$ cat config.mk
export PLATFORM = asap7
export DESIGN_NAME = snoop_bus_ctrl
export DESIGN_NICKNAME = d
export VERILOG_FILES = /design/src/rtl/snoop_bus_ctrl.sv
export SDC_FILE = /design/constraint.sdc
export NUM_CORES = 1
export LEC_CHECK = 0
export CAP_MARGIN = 0
export CORE_MARGIN = 1.2
export CORE_UTILIZATION = 25
export CORNER = BC
export CTS_CLUSTER_DIAMETER = 40
export DETAILED_ROUTE_END_ITERATION = 12
export DONT_BUFFER_PORTS = 1
export GPL_TIMING_DRIVEN = 0
export HOLD_SLACK_MARGIN = 5.0
export PLACE_DENSITY = 0.53
export SLEW_MARGIN = 20
export SYNTH_ARGS = -nofsm -noshare
export SYNTH_HDL_FRONTEND = slang
export SYNTH_SLANG_ARGS = --single-unit
export TNS_END_PERCENT = 50
$ cat constraint.sdc
# times in ps, capacitances in fF
create_clock -name clock -period 265 [get_ports clock]
set_input_delay 26.5 -clock clock [delete_from_list [all_inputs] [get_ports clock]]
set_output_delay 26.5 -clock clock [all_outputs]
set_load 1 [all_outputs]
$ cat src/rtl/snoop_bus_ctrl.sv
// rtl/snoop_bus_ctrl.sv - shared snoop bus arbiter, broadcaster and 8-word memory responder
module snoop_bus_ctrl #(
  parameter int NCPU      = 3,
  parameter int SNOOP_CYC = 3
) (
  input  logic                 clock,
  input  logic                 clear,
  input  logic [NCPU-1:0]      req,
  input  logic [NCPU*10-1:0]   req_bus,
  input  logic [NCPU-1:0]      shared_in,
  output logic [9:0]           snoop_bus,
  output logic                 snoop_valid,
  output logic [NCPU-1:0]      grant,
  output logic                 resp_valid,
  output logic [1:0]           resp_id,
  output logic [2:0]           resp_data,
  output logic                 resp_shared,
  output logic                 busy
);

  localparam int CW = $clog2(SNOOP_CYC + 1);

  typedef enum logic [1:0] {IDLE, SNOOP, MEM, RESP} state_t;

  state_t          state, state_nxt;
  logic [CW-1:0]   cnt, cnt_nxt;
  logic [9:0]      word_q, word_nxt;
  logic [1:0]      id_q, id_nxt;
  logic [1:0]      last, last_nxt;
  logic [2:0]      mem [8];
  logic            mem_we;

  logic            win_found;
  logic [1:0]      win_idx;
  logic [1:0]      cand;
  logic [NCPU-1:0] id_onehot;
  logic [NCPU-1:0] win_onehot;

  logic [9:0]      snoop_bus_nxt;
  logic            snoop_valid_nxt;
  logic [NCPU-1:0] grant_nxt;
  logic            resp_valid_nxt;
  logic [1:0]      resp_id_nxt;
  logic [2:0]      resp_data_nxt;
  logic            resp_shared_nxt;

  assign id_onehot  = {{(NCPU-1){1'b0}}, 1'b1} << id_q;
  assign win_onehot = {{(NCPU-1){1'b0}}, 1'b1} << win_idx;

  // Round-robin pick: scan from the CPU after the last winner, skipping op-00 requests
  always_comb begin
    win_found = 1'b0;
    win_idx   = 2'd0;
    cand      = 2'd0;
    for (int k = 0; k < NCPU; k++) begin
      cand = 2'((int'(last) + 1 + k) % NCPU);
      if (!win_found && req[cand] && (req_bus[int'(cand)*10 + 8 +: 2] != 2'b00)) begin
        win_found = 1'b1;
        win_idx   = cand;
      end
    end
  end

  // Next-state and next-output logic; every output is registered from these values
  always_comb begin
    state_nxt       = state;
    cnt_nxt         = cnt;
    word_nxt        = word_q;
    id_nxt          = id_q;
    last_nxt        = last;
    mem_we          = 1'b0;
    snoop_bus_nxt   = 10'd0;
    snoop_valid_nxt = 1'b0;
    grant_nxt       = '0;
    resp_valid_nxt  = 1'b0;
    resp_id_nxt     = resp_id;
    resp_data_nxt   = resp_data;
    resp_shared_nxt = resp_shared;
    case (state)
      IDLE: begin
        if (win_found) begin
          // The bus owns the source field: stamp it with the granted index
          word_nxt  = {req_bus[int'(win_idx)*10 + 2 +: 8], win_idx};
          id_nxt    = win_idx;
          last_nxt  = win_idx;
          grant_nxt = win_onehot;
          if (req_bus[int'(win_idx)*10 + 8 +: 2] == 2'b11) begin
            state_nxt = MEM;
          end else begin
            state_nxt       = SNOOP;
            cnt_nxt         = CW'(1);
            snoop_valid_nxt = 1'b1;
            snoop_bus_nxt   = {req_bus[int'(win_idx)*10 + 2 +: 8], win_idx};
          end
        end
      end
      SNOOP: begin
        snoop_valid_nxt = 1'b1;
        snoop_bus_nxt   = word_q;
        if (cnt == CW'(SNOOP_CYC)) begin
          // Requester's own shared_out never counts toward the shared flag
          resp_shared_nxt = |(shared_in & ~id_onehot);
          state_nxt       = MEM;
        end else begin
          cnt_nxt = cnt + CW'(1);
        end
      end
      MEM: begin
        if (word_q[9:8] == 2'b11) begin
          mem_we          = 1'b1;
          resp_data_nxt   = 3'd0;
          resp_shared_nxt = 1'b0;
        end else begin
          resp_data_nxt = mem[word_q[7:5]];
        end
        resp_valid_nxt = 1'b1;
        resp_id_nxt    = id_q;
        state_nxt      = RESP;
      end
      RESP: begin
        state_nxt = IDLE;
      end
      default: state_nxt = IDLE;
    endcase
  end

  // State, snoop counter, latched request word and arbitration pointer
  always_ff @(posedge clock) begin
    if (clear) begin
      state  <= IDLE;
      cnt    <= '0;
      word_q <= 10'd0;
      id_q   <= 2'd0;
      last   <= 2'(NCPU - 1);
    end else begin
      state  <= state_nxt;
      cnt    <= cnt_nxt;
      word_q <= word_nxt;
      id_q   <= id_nxt;
      last   <= last_nxt;
    end
  end

  // Registered outputs
  always_ff @(posedge clock) begin
    if (clear) begin
      snoop_bus   <= 10'd0;
      snoop_valid <= 1'b0;
      grant       <= '0;
      resp_valid  <= 1'b0;
      resp_id     <= 2'd0;
      resp_data   <= 3'd0;
      resp_shared <= 1'b0;
      busy        <= 1'b0;
    end else begin
      snoop_bus   <= snoop_bus_nxt;
      snoop_valid <= snoop_valid_nxt;
      grant       <= grant_nxt;
      resp_valid  <= resp_valid_nxt;
      resp_id     <= resp_id_nxt;
      resp_data   <= resp_data_nxt;
      resp_shared <= resp_shared_nxt;
      busy        <= (state_nxt != IDLE);
    end
  end

  // Backing memory: reinitialised to mem[a] = a on every clear, written only by write-backs
  always_ff @(posedge clock) begin
    if (clear) begin
      for (int i = 0; i < 8; i++) begin
        mem[i] <= 3'(i);
      end
    end else if (mem_we) begin
      mem[word_q[7:5]] <= word_q[4:2];
    end
  end

endmodule

$ cat asap7_excerpts/config.mk
# From asap7/config.mk (excerpt)
# A value set with ?= is a default, which the design's own settings replace.
export DONT_USE_CELLS          = *x1p*_ASAP7* *xp*_ASAP7*
export DONT_USE_CELLS          += SDF* ICG*
export MIN_ROUTING_LAYER       ?= M2
export MIN_CLK_ROUTING_LAYER   ?= M4
export MAX_ROUTING_LAYER       ?= M7
$ cat asap7_excerpts/tech.lef
# From asap7/lef/asap7_tech_1x_201209.lef (excerpt)
LAYER M2
  TYPE ROUTING ;
  DIRECTION HORIZONTAL ;
  WIDTH 0.018 ;
  PITCH 0.045 0.036 ;
END M2
LAYER M3
  TYPE ROUTING ;
  DIRECTION VERTICAL ;
  PITCH 0.036 ;
  WIDTH 0.018 ;
END M3
LAYER M4
  TYPE ROUTING ;
  DIRECTION HORIZONTAL ;
  PITCH 0.048 ;
  WIDTH 0.024 ;
END M4
LAYER M5
  TYPE ROUTING ;
  DIRECTION VERTICAL ;
  PITCH 0.048 ;
  WIDTH 0.024 ;
END M5
LAYER M6
  TYPE ROUTING ;
  DIRECTION HORIZONTAL ;
  PITCH 0.064 ;
  WIDTH 0.032 ;
END M6
LAYER M7
  TYPE ROUTING ;
  DIRECTION VERTICAL ;
  PITCH 0.064 ;
  WIDTH 0.032 ;
  TYPE ROUTING ;
  DIRECTION VERTICAL ;
END M7
# From asap7/lef/asap7sc7p5t_28_R_1x_220121a.lef (excerpt)
SITE asap7sc7p5t
  CLASS CORE ;
  SIZE 0.054 BY 0.270 ;
END asap7sc7p5t
$ cat asap7_excerpts/setRC.tcl
# From asap7/setRC.tcl (excerpt)
# Resistance in kohm and capacitance in fF, per um of wire. Final timing uses extracted values instead.
set_layer_rc -layer M2 -resistance 4.62311E-02 -capacitance 1.84542E-01
set_layer_rc -layer M3 -resistance 3.63251E-02 -capacitance 1.53955E-01
set_layer_rc -layer M4 -resistance 2.03083E-02 -capacitance 1.89434E-01
set_layer_rc -layer M5 -resistance 1.93005E-02 -capacitance 1.71593E-01
set_layer_rc -layer M6 -resistance 1.18619E-02 -capacitance 1.76146E-01
set_layer_rc -layer M7 -resistance 1.25311E-02 -capacitance 1.47030E-01
set_wire_rc -signal -resistance 3.23151E-02 -capacitance 1.73323E-01
set_wire_rc -clock -resistance 5.13971E-02 -capacitance 1.44549E-01
$ cat asap7_excerpts/cells.lib
/* An excerpt, not the whole library; the values are those that the flow read. Cells: for some kinds
   of gate, the type with the most instances after synthesis of the first run. It also covers part
   of the worst setup path after synthesis of the first run. Some of that path's arcs have their
   delay table, with only the index points near the path's slews and loads. Where several tables fit
   an arc's edges, the slowest sets its delay; tables that set no delay on this path are left out.
   Further tables are examples, with their first few index points only. Units and nominal
   conditions, the same in each file, are given once. Other cells, attributes and tables are
   omitted. */
/* asap7/lib/NLDM/asap7sc7p5t_AO_RVT_FF_nldm_211120.lib.gz */
library (asap7sc7p5t_AO_RVT_FF_nldm_211120) {
  delay_model : table_lookup;
  capacitive_load_unit (1,ff);
  leakage_power_unit : "1pW";
  time_unit : "1ps";
  voltage_unit : "1V";
  input_threshold_pct_fall : 50;
  input_threshold_pct_rise : 50;
  nom_temperature : 0;
  nom_voltage : 0.77;
  output_threshold_pct_fall : 50;
  output_threshold_pct_rise : 50;
  slew_lower_threshold_pct_fall : 10;
  slew_lower_threshold_pct_rise : 10;
  slew_upper_threshold_pct_fall : 90;
  slew_upper_threshold_pct_rise : 90;
  operating_conditions (PVT_0P77V_0C) {
    process : 1;
    temperature : 0;
    voltage : 0.77;
  }
  lu_table_template (delay_template_7x7_x1) {
    variable_1 : input_net_transition;
    variable_2 : total_output_net_capacitance;
  }
  cell (AO32x1_ASAP7_75t_R) {
    area : 0.11664;
    pin (Y) {
      direction : output;
      function : "(A1 * A2 * A3) + (B1 * B2)";
      timing () {
        related_pin : "A3";
        timing_sense : positive_unate;
        timing_type : combinational;
        when : "(A1 * A2 * B1 * !B2)";
        cell_fall (delay_template_7x7_x1) {
          index_1 ("5, 10, 20");
          index_2 ("0.72, 1.44, 2.88");
          values ( \
            "21.8081, 24.2785, 28.3827", \
            "22.9858, 25.4616, 29.5861", \
            "25.3954, 27.8719, 31.988" \
          );
        }
      }
    }
    pin (A1) {
      direction : input;
      capacitance : 0.555933;
      rise_capacitance : 0.551033;
      fall_capacitance : 0.555933;
    }
    pin (A2) {
      direction : input;
      capacitance : 0.469737;
      rise_capacitance : 0.469737;
      fall_capacitance : 0.466388;
    }
    pin (A3) {
      direction : input;
      capacitance : 0.517448;
      rise_capacitance : 0.517448;
      fall_capacitance : 0.513832;
    }
    pin (B1) {
      direction : input;
      capacitance : 0.485909;
      rise_capacitance : 0.485159;
      fall_capacitance : 0.485909;
    }
    pin (B2) {
      direction : input;
      capacitance : 0.443089;
      rise_capacitance : 0.443089;
      fall_capacitance : 0.437955;
    }
  }
}
/* asap7/lib/NLDM/asap7sc7p5t_INVBUF_RVT_FF_nldm_220122.lib.gz */
library (asap7sc7p5t_INVBUF_RVT_FF_nldm_211120) {
  lu_table_template (delay_template_7x7_x1) {
    variable_1 : input_net_transition;
    variable_2 : total_output_net_capacitance;
  }
  cell (BUFx6f_ASAP7_75t_R) {
    area : 0.1458;
    pin (Y) {
      direction : output;
      function : "A";
      timing () {
        related_pin : "A";
        timing_sense : positive_unate;
        timing_type : combinational;
        cell_fall (delay_template_7x7_x1) {
          index_1 ("10, 20");
          index_2 ("2.88, 5.76");
          values ( \
            "13.3651, 14.9841", \
            "16.4406, 18.0847" \
          );
        }
      }
    }
    pin (A) {
      direction : input;
      capacitance : 1.33316;
      rise_capacitance : 1.33316;
      fall_capacitance : 1.32962;
    }
  }
  cell (INVx1_ASAP7_75t_R) {
    area : 0.04374;
    leakage_power () {
      value : 32.6162;
    }
    pin (Y) {
      direction : output;
      function : "!A";
      timing () {
        related_pin : "A";
        timing_sense : negative_unate;
        timing_type : combinational;
        cell_fall (delay_template_7x7_x1) {
          index_1 ("10, 20, 40");
          index_2 ("0.72, 1.44");
          values ( \
            "5.91043, 7.93671", \
            "7.4414, 10.1602", \
            "9.35102, 13.0167" \
          );
        }
      }
    }
    pin (A) {
      direction : input;
      capacitance : 0.683716;
      rise_capacitance : 0.683678;
      fall_capacitance : 0.683716;
    }
  }
}
/* asap7/lib/NLDM/asap7sc7p5t_OA_RVT_FF_nldm_211120.lib.gz */
library (asap7sc7p5t_OA_RVT_FF_nldm_211120) {
  lu_table_template (delay_template_7x7_x1) {
    variable_1 : input_net_transition;
    variable_2 : total_output_net_capacitance;
  }
  power_lut_template (power_template_7x7_x1) {
    variable_1 : input_transition_time;
    variable_2 : total_output_net_capacitance;
  }
  cell (OA211x2_ASAP7_75t_R) {
    area : 0.11664;
    leakage_power () {
      value : 109.87;
    }
    pin (Y) {
      direction : output;
      function : "(A1 * B * C) + (A2 * B * C)";
      timing () {
        related_pin : "B";
        timing_sense : positive_unate;
        timing_type : combinational;
        when : "(A1 * A2 * C)";
        cell_fall (delay_template_7x7_x1) {
          index_1 ("5, 10");
          index_2 ("1.44, 2.88, 5.76");
          values ( \
            "25.5709, 28.4498, 33.0229", \
            "27.1545, 30.0301, 34.6137" \
          );
        }
      }
      internal_power () {
        related_pin : "C";
        when : "(!A1 * A2 * B)";
        rise_power (power_template_7x7_x1) {
          index_1 ("5, 10, 20");
          index_2 ("1.44, 2.88, 5.76");
          values ( \
            "0.241871, 0.248194, 0.257926", \
            "0.239628, 0.245737, 0.255553", \
            "0.236844, 0.242005, 0.245015" \
          );
        }
      }
    }
    pin (A1) {
      direction : input;
      capacitance : 0.541166;
      rise_capacitance : 0.536639;
      fall_capacitance : 0.541166;
    }
    pin (A2) {
      direction : input;
      capacitance : 0.570419;
      rise_capacitance : 0.570067;
      fall_capacitance : 0.570419;
    }
    pin (B) {
      direction : input;
      capacitance : 0.437017;
      rise_capacitance : 0.437017;
      fall_capacitance : 0.430291;
    }
    pin (C) {
      direction : input;
      capacitance : 0.447261;
      rise_capacitance : 0.447261;
      fall_capacitance : 0.439142;
    }
  }
}
/* asap7/lib/NLDM/asap7sc7p5t_SIMPLE_RVT_FF_nldm_211120.lib.gz */
library (asap7sc7p5t_SIMPLE_RVT_FF_nldm_250407) {
  lu_table_template (delay_template_7x7) {
    variable_1 : input_net_transition;
    variable_2 : total_output_net_capacitance;
  }
  cell (AND2x2_ASAP7_75t_R) {
    area : 0.08748;
    pin (Y) {
      direction : output;
      function : "(A * B)";
      timing () {
        related_pin : "B";
        timing_sense : positive_unate;
        timing_type : combinational;
        cell_fall (delay_template_7x7) {
          index_1 ("5, 10, 20");
          index_2 ("1.44, 2.88, 5.76");
          values ( \
            "13.9294, 16.1726, 19.993", \
            "15.5715, 17.8149, 21.6388", \
            "18.7696, 20.9977, 24.8384" \
          );
        }
      }
    }
    pin (A) {
      direction : input;
      capacitance : 0.565527;
      rise_capacitance : 0.565527;
      fall_capacitance : 0.554236;
    }
    pin (B) {
      direction : input;
      capacitance : 0.577011;
      rise_capacitance : 0.576139;
      fall_capacitance : 0.577011;
    }
  }
  cell (OR4x1_ASAP7_75t_R) {
    area : 0.10206;
    pin (Y) {
      direction : output;
      function : "(A) + (B) + (C) + (D)";
      timing () {
        related_pin : "B";
        timing_sense : positive_unate;
        timing_type : combinational;
        cell_fall (delay_template_7x7) {
          index_1 ("5, 10");
          index_2 ("0.72, 1.44, 2.88");
          values ( \
            "23.7375, 26.6206, 31.3224", \
            "24.6858, 27.5613, 32.2623" \
          );
        }
      }
    }
    pin (A) {
      direction : input;
      capacitance : 0.65693;
      rise_capacitance : 0.65693;
      fall_capacitance : 0.65538;
    }
    pin (B) {
      direction : input;
      capacitance : 0.613645;
      rise_capacitance : 0.602144;
      fall_capacitance : 0.613645;
    }
    pin (C) {
      direction : input;
      capacitance : 0.612334;
      rise_capacitance : 0.599666;
      fall_capacitance : 0.612334;
    }
    pin (D) {
      direction : input;
      capacitance : 0.630443;
      rise_capacitance : 0.61667;
      fall_capacitance : 0.630443;
    }
  }
}
/* asap7/lib/NLDM/asap7sc7p5t_SEQ_RVT_FF_nldm_220123.lib */
library (asap7sc7p5t_SEQ_RVT_FF_nldm_220123) {
  lu_table_template (delay_template_7x7) {
    variable_1 : input_net_transition;
    variable_2 : total_output_net_capacitance;
  }
  power_lut_template (passive_power_template_7x1) {
    variable_1 : input_transition_time;
  }
  cell (DFFHQNx1_ASAP7_75t_R) {
    area : 0.2916;
    leakage_power () {
      value : 150.698;
    }
    pin (QN) {
      direction : output;
      function : "IQN";
      timing () {
        related_pin : "CLK";
        timing_sense : non_unate;
        timing_type : rising_edge;
        cell_rise (delay_template_7x7) {
          index_1 ("5, 10");
          index_2 ("2.88, 5.76");
          values ( \
            "42.5329, 51.6495", \
            "44.0722, 53.2093" \
          );
        }
      }
    }
    pin (CLK) {
      direction : input;
      capacitance : 0.52201;
      rise_capacitance : 0.517449;
      fall_capacitance : 0.52201;
      internal_power () {
        when : "(!D * !QN)";
        fall_power (passive_power_template_7x1) {
          index_1 ("5, 10, 20");
          values ( \
            "0.729938, 0.724046, 0.718802" \
          );
        }
      }
    }
    pin (D) {
      direction : input;
      capacitance : 0.62135;
      rise_capacitance : 0.62135;
      fall_capacitance : 0.619256;
    }
    ff (IQN,IQNN) {
      clocked_on : "CLK";
      next_state : "!D";
    }
  }
}
# [Cells and area after synthesis of the first run, for the excerpt's cell types]
[synth_cell_usage] cell_type="DFFHQNx1" n=64 area_um2=18.662
[synth_cell_usage] cell_type="INVx1" n=55 area_um2=2.406
[synth_cell_usage] cell_type="OA211x2" n=42 area_um2=4.899
[synth_cell_usage] cell_type="AO32x1" n=20 area_um2=2.333
[synth_cell_usage] cell_type="AND2x2" n=20 area_um2=1.750
[synth_cell_usage] cell_type="OR4x1" n=9 area_um2=0.919
[synth_cell_usage] cell_type="BUFx6f" n=3 area_um2=0.437
[synth_cell_usage] cell_type="other types (21)" n=222 area_um2=22.016
[synth_cell_usage] cell_type="all cells" n=435 area_um2=53.421

# [Worst setup path after synthesis of the first run, arc by arc]
# Ideal clock, no wire load.
[synth_launch] kind="register to register" launch_clk_at_ps=0.0
[synth_arcs] cell_type="DFFHQNx1" pins="CLK to QN" edges="rise to rise" input_slew_ps=0.0 load_cap_fF=3.57 cell_delay_ps=43.2 t_out_ps=43.2
[synth_arcs] cell_type="INVx1" pins="A to Y" edges="rise to fall" input_slew_ps=29.8 load_cap_fF=1.02 cell_delay_ps=9.7 t_out_ps=52.9
[synth_arcs] cell_type="BUFx2" pins="A to Y" edges="fall to fall" input_slew_ps=11.8 load_cap_fF=6.64 cell_delay_ps=22.7 t_out_ps=75.5
[synth_arcs] cell_type="AO211x2" pins="C to Y" edges="fall to fall" input_slew_ps=19.4 load_cap_fF=0.43 cell_delay_ps=18.2 t_out_ps=93.7
[synth_arcs] cell_type="OA211x2" pins="B to Y" edges="fall to fall" input_slew_ps=5.4 load_cap_fF=1.33 cell_delay_ps=25.5 t_out_ps=119.2
[synth_arcs] cell_type="BUFx6f" pins="A to Y" edges="fall to fall" input_slew_ps=11.0 load_cap_fF=5.11 cell_delay_ps=14.9 t_out_ps=134.2
[synth_arcs] cell_type="OR4x1" pins="B to Y" edges="fall to fall" input_slew_ps=7.8 load_cap_fF=2.63 cell_delay_ps=31.0 t_out_ps=165.2
[synth_arcs] cell_type="AO32x1" pins="B2 to Y" edges="fall to fall" input_slew_ps=19.7 load_cap_fF=1.33 cell_delay_ps=27.5 t_out_ps=192.7
[synth_arcs] cell_type="BUFx6f" pins="A to Y" edges="fall to fall" input_slew_ps=11.6 load_cap_fF=5.19 cell_delay_ps=15.2 t_out_ps=207.9
[synth_arcs] cell_type="AND2x2" pins="B to Y" edges="fall to fall" input_slew_ps=7.9 load_cap_fF=0.61 cell_delay_ps=13.6 t_out_ps=221.5
[synth_arcs] cell_type="OR4x1" pins="B to Y" edges="fall to fall" input_slew_ps=5.3 load_cap_fF=0.44 cell_delay_ps=22.7 t_out_ps=244.1
[synth_arcs] cell_type="OA211x2" pins="C to Y" edges="fall to fall" input_slew_ps=8.4 load_cap_fF=1.13 cell_delay_ps=27.6 t_out_ps=271.7
[synth_arcs] cell_type="AO32x1" pins="A3 to Y" edges="fall to fall" input_slew_ps=10.5 load_cap_fF=0.62 cell_delay_ps=22.8 t_out_ps=294.5
[synth_capture] t_arrival_ps=294.5 required_ps=255.5 setup_slack_ps=-39.0

==> results.md, run 1 <==
Die
- site row count: 53
- x dimension of the die: 17.02 um
- I/O Pins: 60
- height of the die: 17.02 um
- Initial Utilization: 0.2570
- overall die area: 289.6 sq um
- core area: 207.9 sq um

Worst setup path
- Critical Path Slowest Stage Cell: DFFHQNx1_ASAP7_75t_R
- Max stage delay on crit path: 43 ps
- CP Class: reg -> reg
- data required time at the worst endpoint: 310 ps
- r2r startpoint: last[1]$_SDFFE_PP1P_
- count of buffer and inverter cells on the critical path: 2
- most numerous cell on the critical path: OA211x2_ASAP7_75t_R
- Top delay family on crit path: compound AO/OA/AOI/OAI gates
- biggest fanout along the worst timing path: 7
- cell breakdown of the critical path: BUFx6f > OR3x1 > OA211x2 > OA211x2 > OR4x1 > AO32x1 > BUFx6f > AND2x4 > OR4x1 > OA211x2 > AO32x1
- endpoint kind of the worst setup timing path: register
- data arrival time of the critical path: 344 ps
- sort of element at the start of the critical path: register
- launch point of the critical path: last[1]$_SDFFE_PP1P_

Global route
- global routing usage on M3: 0.1032
- GR peak layer: M2
- global-route track usage on M2: 0.1314
- wire length of the first global-routing pass: 2018 um
- GRT Residual Overflow: 0
- largest net degree at the start of global routing: 12
- global routing usage summed across all routing layers: 0.05622
- global routing M4 resource utilization: 0.02211
- number of global-route vias before repair: 3805

Route
- per-cell via count in the routed design: 7.290
- DRC: 0
- M3 wire length: 611 um
- number of nets with antenna violations after detailed routing: 0
- M4 wire len: 149 um
- average wire per cell in the routed design: 2.347 um
- Final Routed Wirelength: 1359 um
- M2 Routed Length: 557 um
- DRC violation total after the first TritonRoute iteration: 114
- vias post-DR: 4221
- iteration count of the initial detailed-routing pass: 4

Clocking
- CTS Buf Count: 9
- worst-skew pair later-pin latency: 47 ps
- TritonCTS clock tree: done
- number of H-tree levels: 3
- number of sinks on the clock net: 64
- clock-pin slew of the registers on the worst-case setup and hold paths: 18 ps
- Max Buffers Root-to-Sink: 2
- CTS root buffer: BUFx4_ASAP7_75t_R

Finish
- area of combinational cells with multiple inputs: 30.30 sq um
- non-filler cells in the finished layout: 579
- flip-flop and latch area: 18.66 sq um
- growth of design area from synthesis to finish: 15.07%
- Layout Cell Area excl Fill: 61.47 sq um
- fraction of final layout cells sized beyond drive strength 1: 0.3573
- fill count: 920
- number of inserted diodes: 0
- Post-layout nets: 506

Timing
- post-route setup slack: -33.20 ps
- measured slew at the worst slew-check pin: 58.94 ps
- Max Freq: 3353 MHz
- RSZ-0062 raised after global routing: true
- endpoints failing setup: 26
- period utilisation layout: 1.125
- total count of max-transition violations in the final report: 0
- TNS Setup: -697.2 ps
- endpoints failing hold: 0
- hold_ws: 6.009 ps
- Final Skew: 3.223 ps
- headroom to the max-slew limit: 0.8158
- min cycle time layout: 298.2 ps

Placed design
- port bufs: 0
- HPWL after DPL: 1003 um
- Placed Area: 56.53 sq um
- GP Congestion: 0.5445
- DP Worst Slack: -51.08 ps
- number of placed cells counting well taps: 541

Min path
- hold path startpoint: req_bus[22]
- type of the most critical hold path: in -> reg

Synthesis
- leading register cell type out of synthesis: DFFHQNx1_ASAP7_75t_R
- mean cell area of the mapped netlist: 0.1228 sq um
- most frequent cell after synthesis: DFFHQNx1_ASAP7_75t_R
- sequential element share of the synthesized area: 0.3493
- most common library cells after synthesis: DFFHQNx1_ASAP7_75t_R (64), INVx1_ASAP7_75t_R (55), OA211x2_ASAP7_75t_R (42)
- proportion of register bits with asynchronous set or reset after synthesis: 0
- top cells by area in the synthesized netlist: DFFHQNx1_ASAP7_75t_R (35%), OA211x2_ASAP7_75t_R (9.2%), OR3x1_ASAP7_75t_R (6.4%), AND3x1_ASAP7_75t_R (4.9%), INVx1_ASAP7_75t_R (4.5%)
- Synthesized Nets: 473
- top-area cell type share of the netlist area: 0.3493
- cell area after technology mapping: 53.42 sq um
- unique cell type count in the Yosys netlist: 28
- synthesized instance count: 435
- count of warnings emitted by yosys: 1
- #FFs+latches synth: 64
- cell type with the highest aggregate area in the netlist: DFFHQNx1_ASAP7_75t_R

Power and ir drop
- worst-case vdd ir drop: 7.730 mV
- Power Dens Cells: 34130 nW/um^2
- combinational group share of total power: 0.554
- Internal Dissipation: 0.001298 W
- net switching share of the total power: 0.3814
- register share of total power: 0.258
- static power due to leakage: 38.56 nW
- switching power: 0.0008000 W
- share of total power in the clock network: 0.188

Outcome
- status: finished, violations left
- violations in the final reports: setup timing

Job
- number of violations of the max-capacitance limit: 0

-- cell type report --
| class | instances | share of cell area |
|---|---|---|
| plain buffers | 29 | 0.03961 |
| clock buffers | 15 | 0.04056 |
| clock inverters | 1 | 0.001186 |
| inverters | 56 | 0.04032 |
| multi-input cells | 286 | 0.4929 |
| flip-flops and latches | 64 | 0.3036 |
| well taps | 106 | 0.05028 |
| repair buffers | 22 | 0.03155 |
-- per-stage QoR --
step / total power, W / utilization
6_report: 0.002098 / 0.2957
5_1_grt: 0.002163 / 0.2957
4_1_cts: 0.002088 / 0.2942
3_5_place_dp: 0.001609 / 0.2719
3_3_place_gp: 0.001600 / 0.2719
2_1_floorplan: 0.001471 / -
-- worst reg2reg max path, delay by kind of cell (launching register included) --
kind	cells	stage delay, ps
AND/OR/NAND/NOR	4	91
buffers and inverters	2	34
AO/OA/AOI/OAI	5	128
flip-flops	1	43
-- registers in the layout (all words and copies together) (netlist names), 2 cells and up, named ones only --
signal	count
mem	24
snoop_bus	10
word_q	10
grant	3
resp_data	3
cnt	2
resp_id	2
state	2
-- worst paths after layout --
path / slack [ps] / to / depth (start not counted)
worst min-delay path: 6 / word_q[2]$_SDFFE_PP0P_ / 2
worst min register to register: 43 / word_q[8]$_SDFFE_PP0P_ / 1
worst max-delay path: -33 / snoop_bus[5]$_SDFF_PP0_ / 11
worst max register to register: -33 / snoop_bus[5]$_SDFF_PP0_ / 11
-- cells in the final DEF, fill, tap and decap left out, types with 3 or more instances in the layout --
master	instances
DFFHQNx1_ASAP7_75t_R	64
NOR3x1_ASAP7_75t_R	4
NOR2x1_ASAP7_75t_R	16
INVx1_ASAP7_75t_R	55
AO211x2_ASAP7_75t_R	5
AND2x2_ASAP7_75t_R	17
OA21x2_ASAP7_75t_R	23
AOI211x1_ASAP7_75t_R	5
BUFx6f_ASAP7_75t_R	5
AND2x4_ASAP7_75t_R	3
OAI21x1_ASAP7_75t_R	17
BUFx2_ASAP7_75t_R	28
NAND2x1_ASAP7_75t_R	24
OA211x2_ASAP7_75t_R	42
BUFx4f_ASAP7_75t_R	3
BUFx4_ASAP7_75t_R	9
OR2x2_ASAP7_75t_R	5
AND3x1_ASAP7_75t_R	30
AO32x1_ASAP7_75t_R	20
AO21x2_ASAP7_75t_R	3
OR4x1_ASAP7_75t_R	9
AOI21x1_ASAP7_75t_R	8
OR3x1_ASAP7_75t_R	39
BUFx3_ASAP7_75t_R	17
AO21x1_ASAP7_75t_R	10
-- cell families after synthesis --
group / after synthesis / synth area share
flip-flops: 64 / 0.3493
AO/OA/AOI/OAI: 135 / 0.3008
buffers and inverters: 86 / 0.09225
XOR/XNOR: 1 / 0.003002
AND/OR/NAND/NOR: 149 / 0.2546
-- repair_timing --
action                                  CTS  global route
hold buffers                              5             2
setup buffers                            13             1
endpoints found under the setup margin   31            32
pin swaps                                20             9
hold endpoints to repair                  5             6
resized for setup                        12             3
gates cloned                              2             0
-- power by group through the flow --
stage | combinational (W) | clock (W) | sequential, W
after global placement | 0.00104 | 0 | 0.000555
after CTS | 0.00115 | 0.000397 | 0.000541
after global routing | 0.00121 | 0.000406 | 0.000544
final | 0.00116 | 0.000394 | 0.000541
after floorplan | 0.000920 | 0 | 0.000550
after detailed placement | 0.00105 | 0 | 0.000555
-- routing by layer --
metal,up-vias,share of wire
M1,1614,-
M2,2285,0.41
M3,284,0.45
M4,38,0.11
M5,0,0.030
M6,0,0
M7,-,0
(Power assumes the default switching activity.)
==> run 2, diff against run 1 <==
--- a/config.mk
+++ b/config.mk
@@ -15,6 +15,7 @@
 export GPL_TIMING_DRIVEN = 0
 export HOLD_SLACK_MARGIN = 5.0
 export PLACE_DENSITY = 0.53
+export SETUP_SLACK_MARGIN = 15.0
 export SLEW_MARGIN = 20
 export SYNTH_ARGS = -nofsm -noshare
 export SYNTH_HDL_FRONTEND = slang
==> results.md, run 2 (synthesis gave the netlist of run 1 again) <==
Worst setup path
- endpoint kind of the worst setup timing path: register
- cell breakdown of the critical path: BUFx6f > OR3x1 > OA211x2 > OA211x2 > BUFx6f > BUFx6f > BUFx6f > OA211x2 > AOI211x1 > BUFx6f > NOR2x1 > AO21x2 > OA21x2 > AO32x1
- sort of element at the start of the critical path: register
- data required time at the worst endpoint: 311 ps, about the same
- Critical Path Slowest Stage Cell: DFFHQNx1_ASAP7_75t_R
- FF-to-FF End: snoop_bus[4]$_SDFF_PP0_
- r2r startpoint: last[1]$_SDFFE_PP1P_
- CP Class: reg -> reg
- data arrival time of the critical path: 350 ps, +6 ps
- reg-to-reg slack, setup: -39 ps, -6 ps
- worst reg2reg path depth: 14, +3
- most numerous cell on the critical path: BUFx6f_ASAP7_75t_R
- Max stage delay on crit path: 39 ps, -4 ps
- biggest fanout along the worst timing path: 8, +1

Timing
- endpoints failing hold: 0, unchanged
- TNS Setup: -845.8 ps, -148.6 ps
- hold_ws: 5.149 ps, -0.8601 ps
- Max Freq: 3290 MHz, -1.9%
- Final Skew: 2.879 ps, -0.3446 ps
- endpoints failing setup: 27, +3.8%
- period utilisation layout: 1.147, +0.02154
- min cycle time layout: 303.9 ps, +5.708 ps
- measured slew at the worst slew-check pin: 57.01 ps, -1.925 ps
- post-route setup slack: -38.91 ps, -5.708 ps
- headroom to the max-slew limit: 0.8218, +0.006014
- total count of max-transition violations in the final report: 0, unchanged
- RSZ-0062 raised after global routing: true

Finish
- Top reg by flops: mem
- max reg flops: 24, unchanged
- growth of design area from synthesis to finish: 16.21%
- most common cell after layout, fill and taps aside: DFFHQNx1_ASAP7_75t_R
- number of inserted diodes: 0, unchanged
- fraction of final layout cells sized beyond drive strength 1: 0.3586, +0.001356
- Layout Cell Area excl Fill: 62.08 sq um, +1.0%
- fill count: 968, +5.2%
- highest-count cells in the layout ignoring fill and taps: DFFHQNx1_ASAP7_75t_R (64), INVx1_ASAP7_75t_R (55), OA211x2_ASAP7_75t_R (42), OR3x1_ASAP7_75t_R (39), AND3x1_ASAP7_75t_R (30)
- Post-layout nets: 507, +0.20%
- Largest regs: mem x24, snoop_bus x10, word_q x10

Clocking
- CTS root buffer: BUFx4_ASAP7_75t_R
- worst-skew pair later-pin latency: 47 ps, about the same
- number of sinks on the clock net: 64, unchanged
- number of H-tree levels: 3, unchanged
- Max Buffers Root-to-Sink: 2, unchanged
- CTS Buf Count: 9, unchanged
- clock-pin slew of the registers on the worst-case setup and hold paths: 18 ps, about the same
- TritonCTS clock tree: done

Route
- number of nets with antenna violations after detailed routing: 0, unchanged
- average wire per cell in the routed design: 2.288 um, -2.5%
- Final Routed Wirelength: 1327 um, -2.4%
- M2 Routed Length: 529 um, -5.0%
- DRC violation total after the first TritonRoute iteration: 119, +4.4%
- M3 wire length: 610 um, -0.16%
- vias post-DR: 4224, +0.071%
- per-cell via count in the routed design: 7.283, -0.10%
- iteration count of the initial detailed-routing pass: 4, unchanged
- DRC: 0, unchanged
- M4 wire len: 146 um, -2.0%

Die
- I/O Pins: 60, unchanged
- height of the die: 17.02 um, unchanged
- overall die area: 289.6 sq um, unchanged
- core area: 207.9 sq um, unchanged
- x dimension of the die: 17.02 um, unchanged
- site row count: 53, unchanged
- Initial Utilization: 0.2570, unchanged

Power and ir drop
- Power Dens Cells: 34670 nW/um^2, +1.6%
- worst-case vdd ir drop: 7.934 mV, +2.6%
- sum of internal, switching and leakage power: 0.002152 W, +2.6%
- static power due to leakage: 39.31 nW, +1.9%

Placed design
- GP Congestion: 0.5465, +0.37%
- port bufs: 0, unchanged
- DP Worst Slack: -52.79 ps, -1.709 ps
- Placed Area: 56.53 sq um, unchanged
- HPWL after DPL: 1019 um, +1.6%

Min path
- end of the worst hold path: resp_valid$_SDFF_PP0_
- hold path startpoint: clear
- hold path cells: 3, +1
- type of the most critical hold path: in -> reg

Outcome
- violations in the final reports: setup timing
- status: finished, violations left

Global route
- global routing usage summed across all routing layers: 0.05575, -0.0004701
- largest net degree at the start of global routing: 13, +1
- number of global-route vias before repair: 3852, +1.2%
- GRT Residual Overflow: 0, unchanged
- wire length of the first global-routing pass: 2007 um, -0.55%

Job
- number of violations of the max-capacitance limit: 0, unchanged

run 2: metrics by stage:
step	instances	utilization
floorplan	435	-
finish	580	0.2987
global route	580	0.2987
detailed placement	541	0.2719
CTS	575	0.2955
global placement	541	0.2719
run 2: worst max path at each step:
stage / startpoint / to / slack, ps / cells past startpoint
after floorplan: last[1]$_SDFFE_PP1P_ / snoop_bus[6]$_SDFF_PP0_ / -33 / 12
after global placement: word_q[0]$_SDFFE_PP0P_ / snoop_bus[7]$_SDFF_PP0_ / -51 / 12
after detailed placement: word_q[0]$_SDFFE_PP0P_ / snoop_bus[7]$_SDFF_PP0_ / -53 / 12
after CTS: last[1]$_SDFFE_PP1P_ / snoop_bus[7]$_SDFF_PP0_ / -41 / 12
after global routing: last[1]$_SDFFE_PP1P_ / snoop_bus[4]$_SDFF_PP0_ / -47 / 14
final: last[1]$_SDFFE_PP1P_ / snoop_bus[4]$_SDFF_PP0_ / -39 / 14
run 2: final cells by class:
type | instances | area, sq um | area share
multi-input combinational | 286 | 30.38 | 0.4894
sequential | 64 | 18.66 | 0.3006
tap | 106 | 3.091 | 0.04979
buffer | 30 | 2.712 | 0.04368
inverter | 56 | 2.479 | 0.03992
clock buffer | 13 | 2.464 | 0.03969
timing repair buffer | 22 | 2.041 | 0.03288
clock inverter | 3 | 0.2479 | 0.003992
run 2: what timing repair did:
| item | 4_1_cts | 5_1_grt |
|---|---|---|
| pin swaps | 14 | 11 |
| setup endpoints to repair | 33 | 33 |
| resized for setup | 16 | 4 |
| hold endpoints to repair | 6 | 4 |
| hold buffers | 5 | 3 |
| cloned | 1 | 0 |
| setup buffers | 12 | 2 |
run 2: power by group:
part           internal [W]  leakage (nW)  total (W)  switching (W)
combinational      0.000572          26.9    0.00120       0.000630
clock              0.000263          2.46   0.000413       0.000150
sequential         0.000503          9.93   0.000539      0.0000352
total               0.00134          39.3    0.00215       0.000815
run 2: per-layer routing:
layer,share of wire,global-route usage,vias up
M7,0,0,-
M1,-,-,1616
M5,0.029,0.01912,3
M2,0.40,0.1267,2297
M4,0.11,0.02020,37
M3,0.46,0.1065,271
M6,0.0015,0,0
run 2: worst max-delay path, delay by kind of cell (launching register included):
kind / cells / cell delay (ps)
flip-flops: 1 / 39
AO/OA/AOI/OAI: 7 / 160
buffers and inverters: 5 / 72
AND/OR/NAND/NOR: 2 / 27
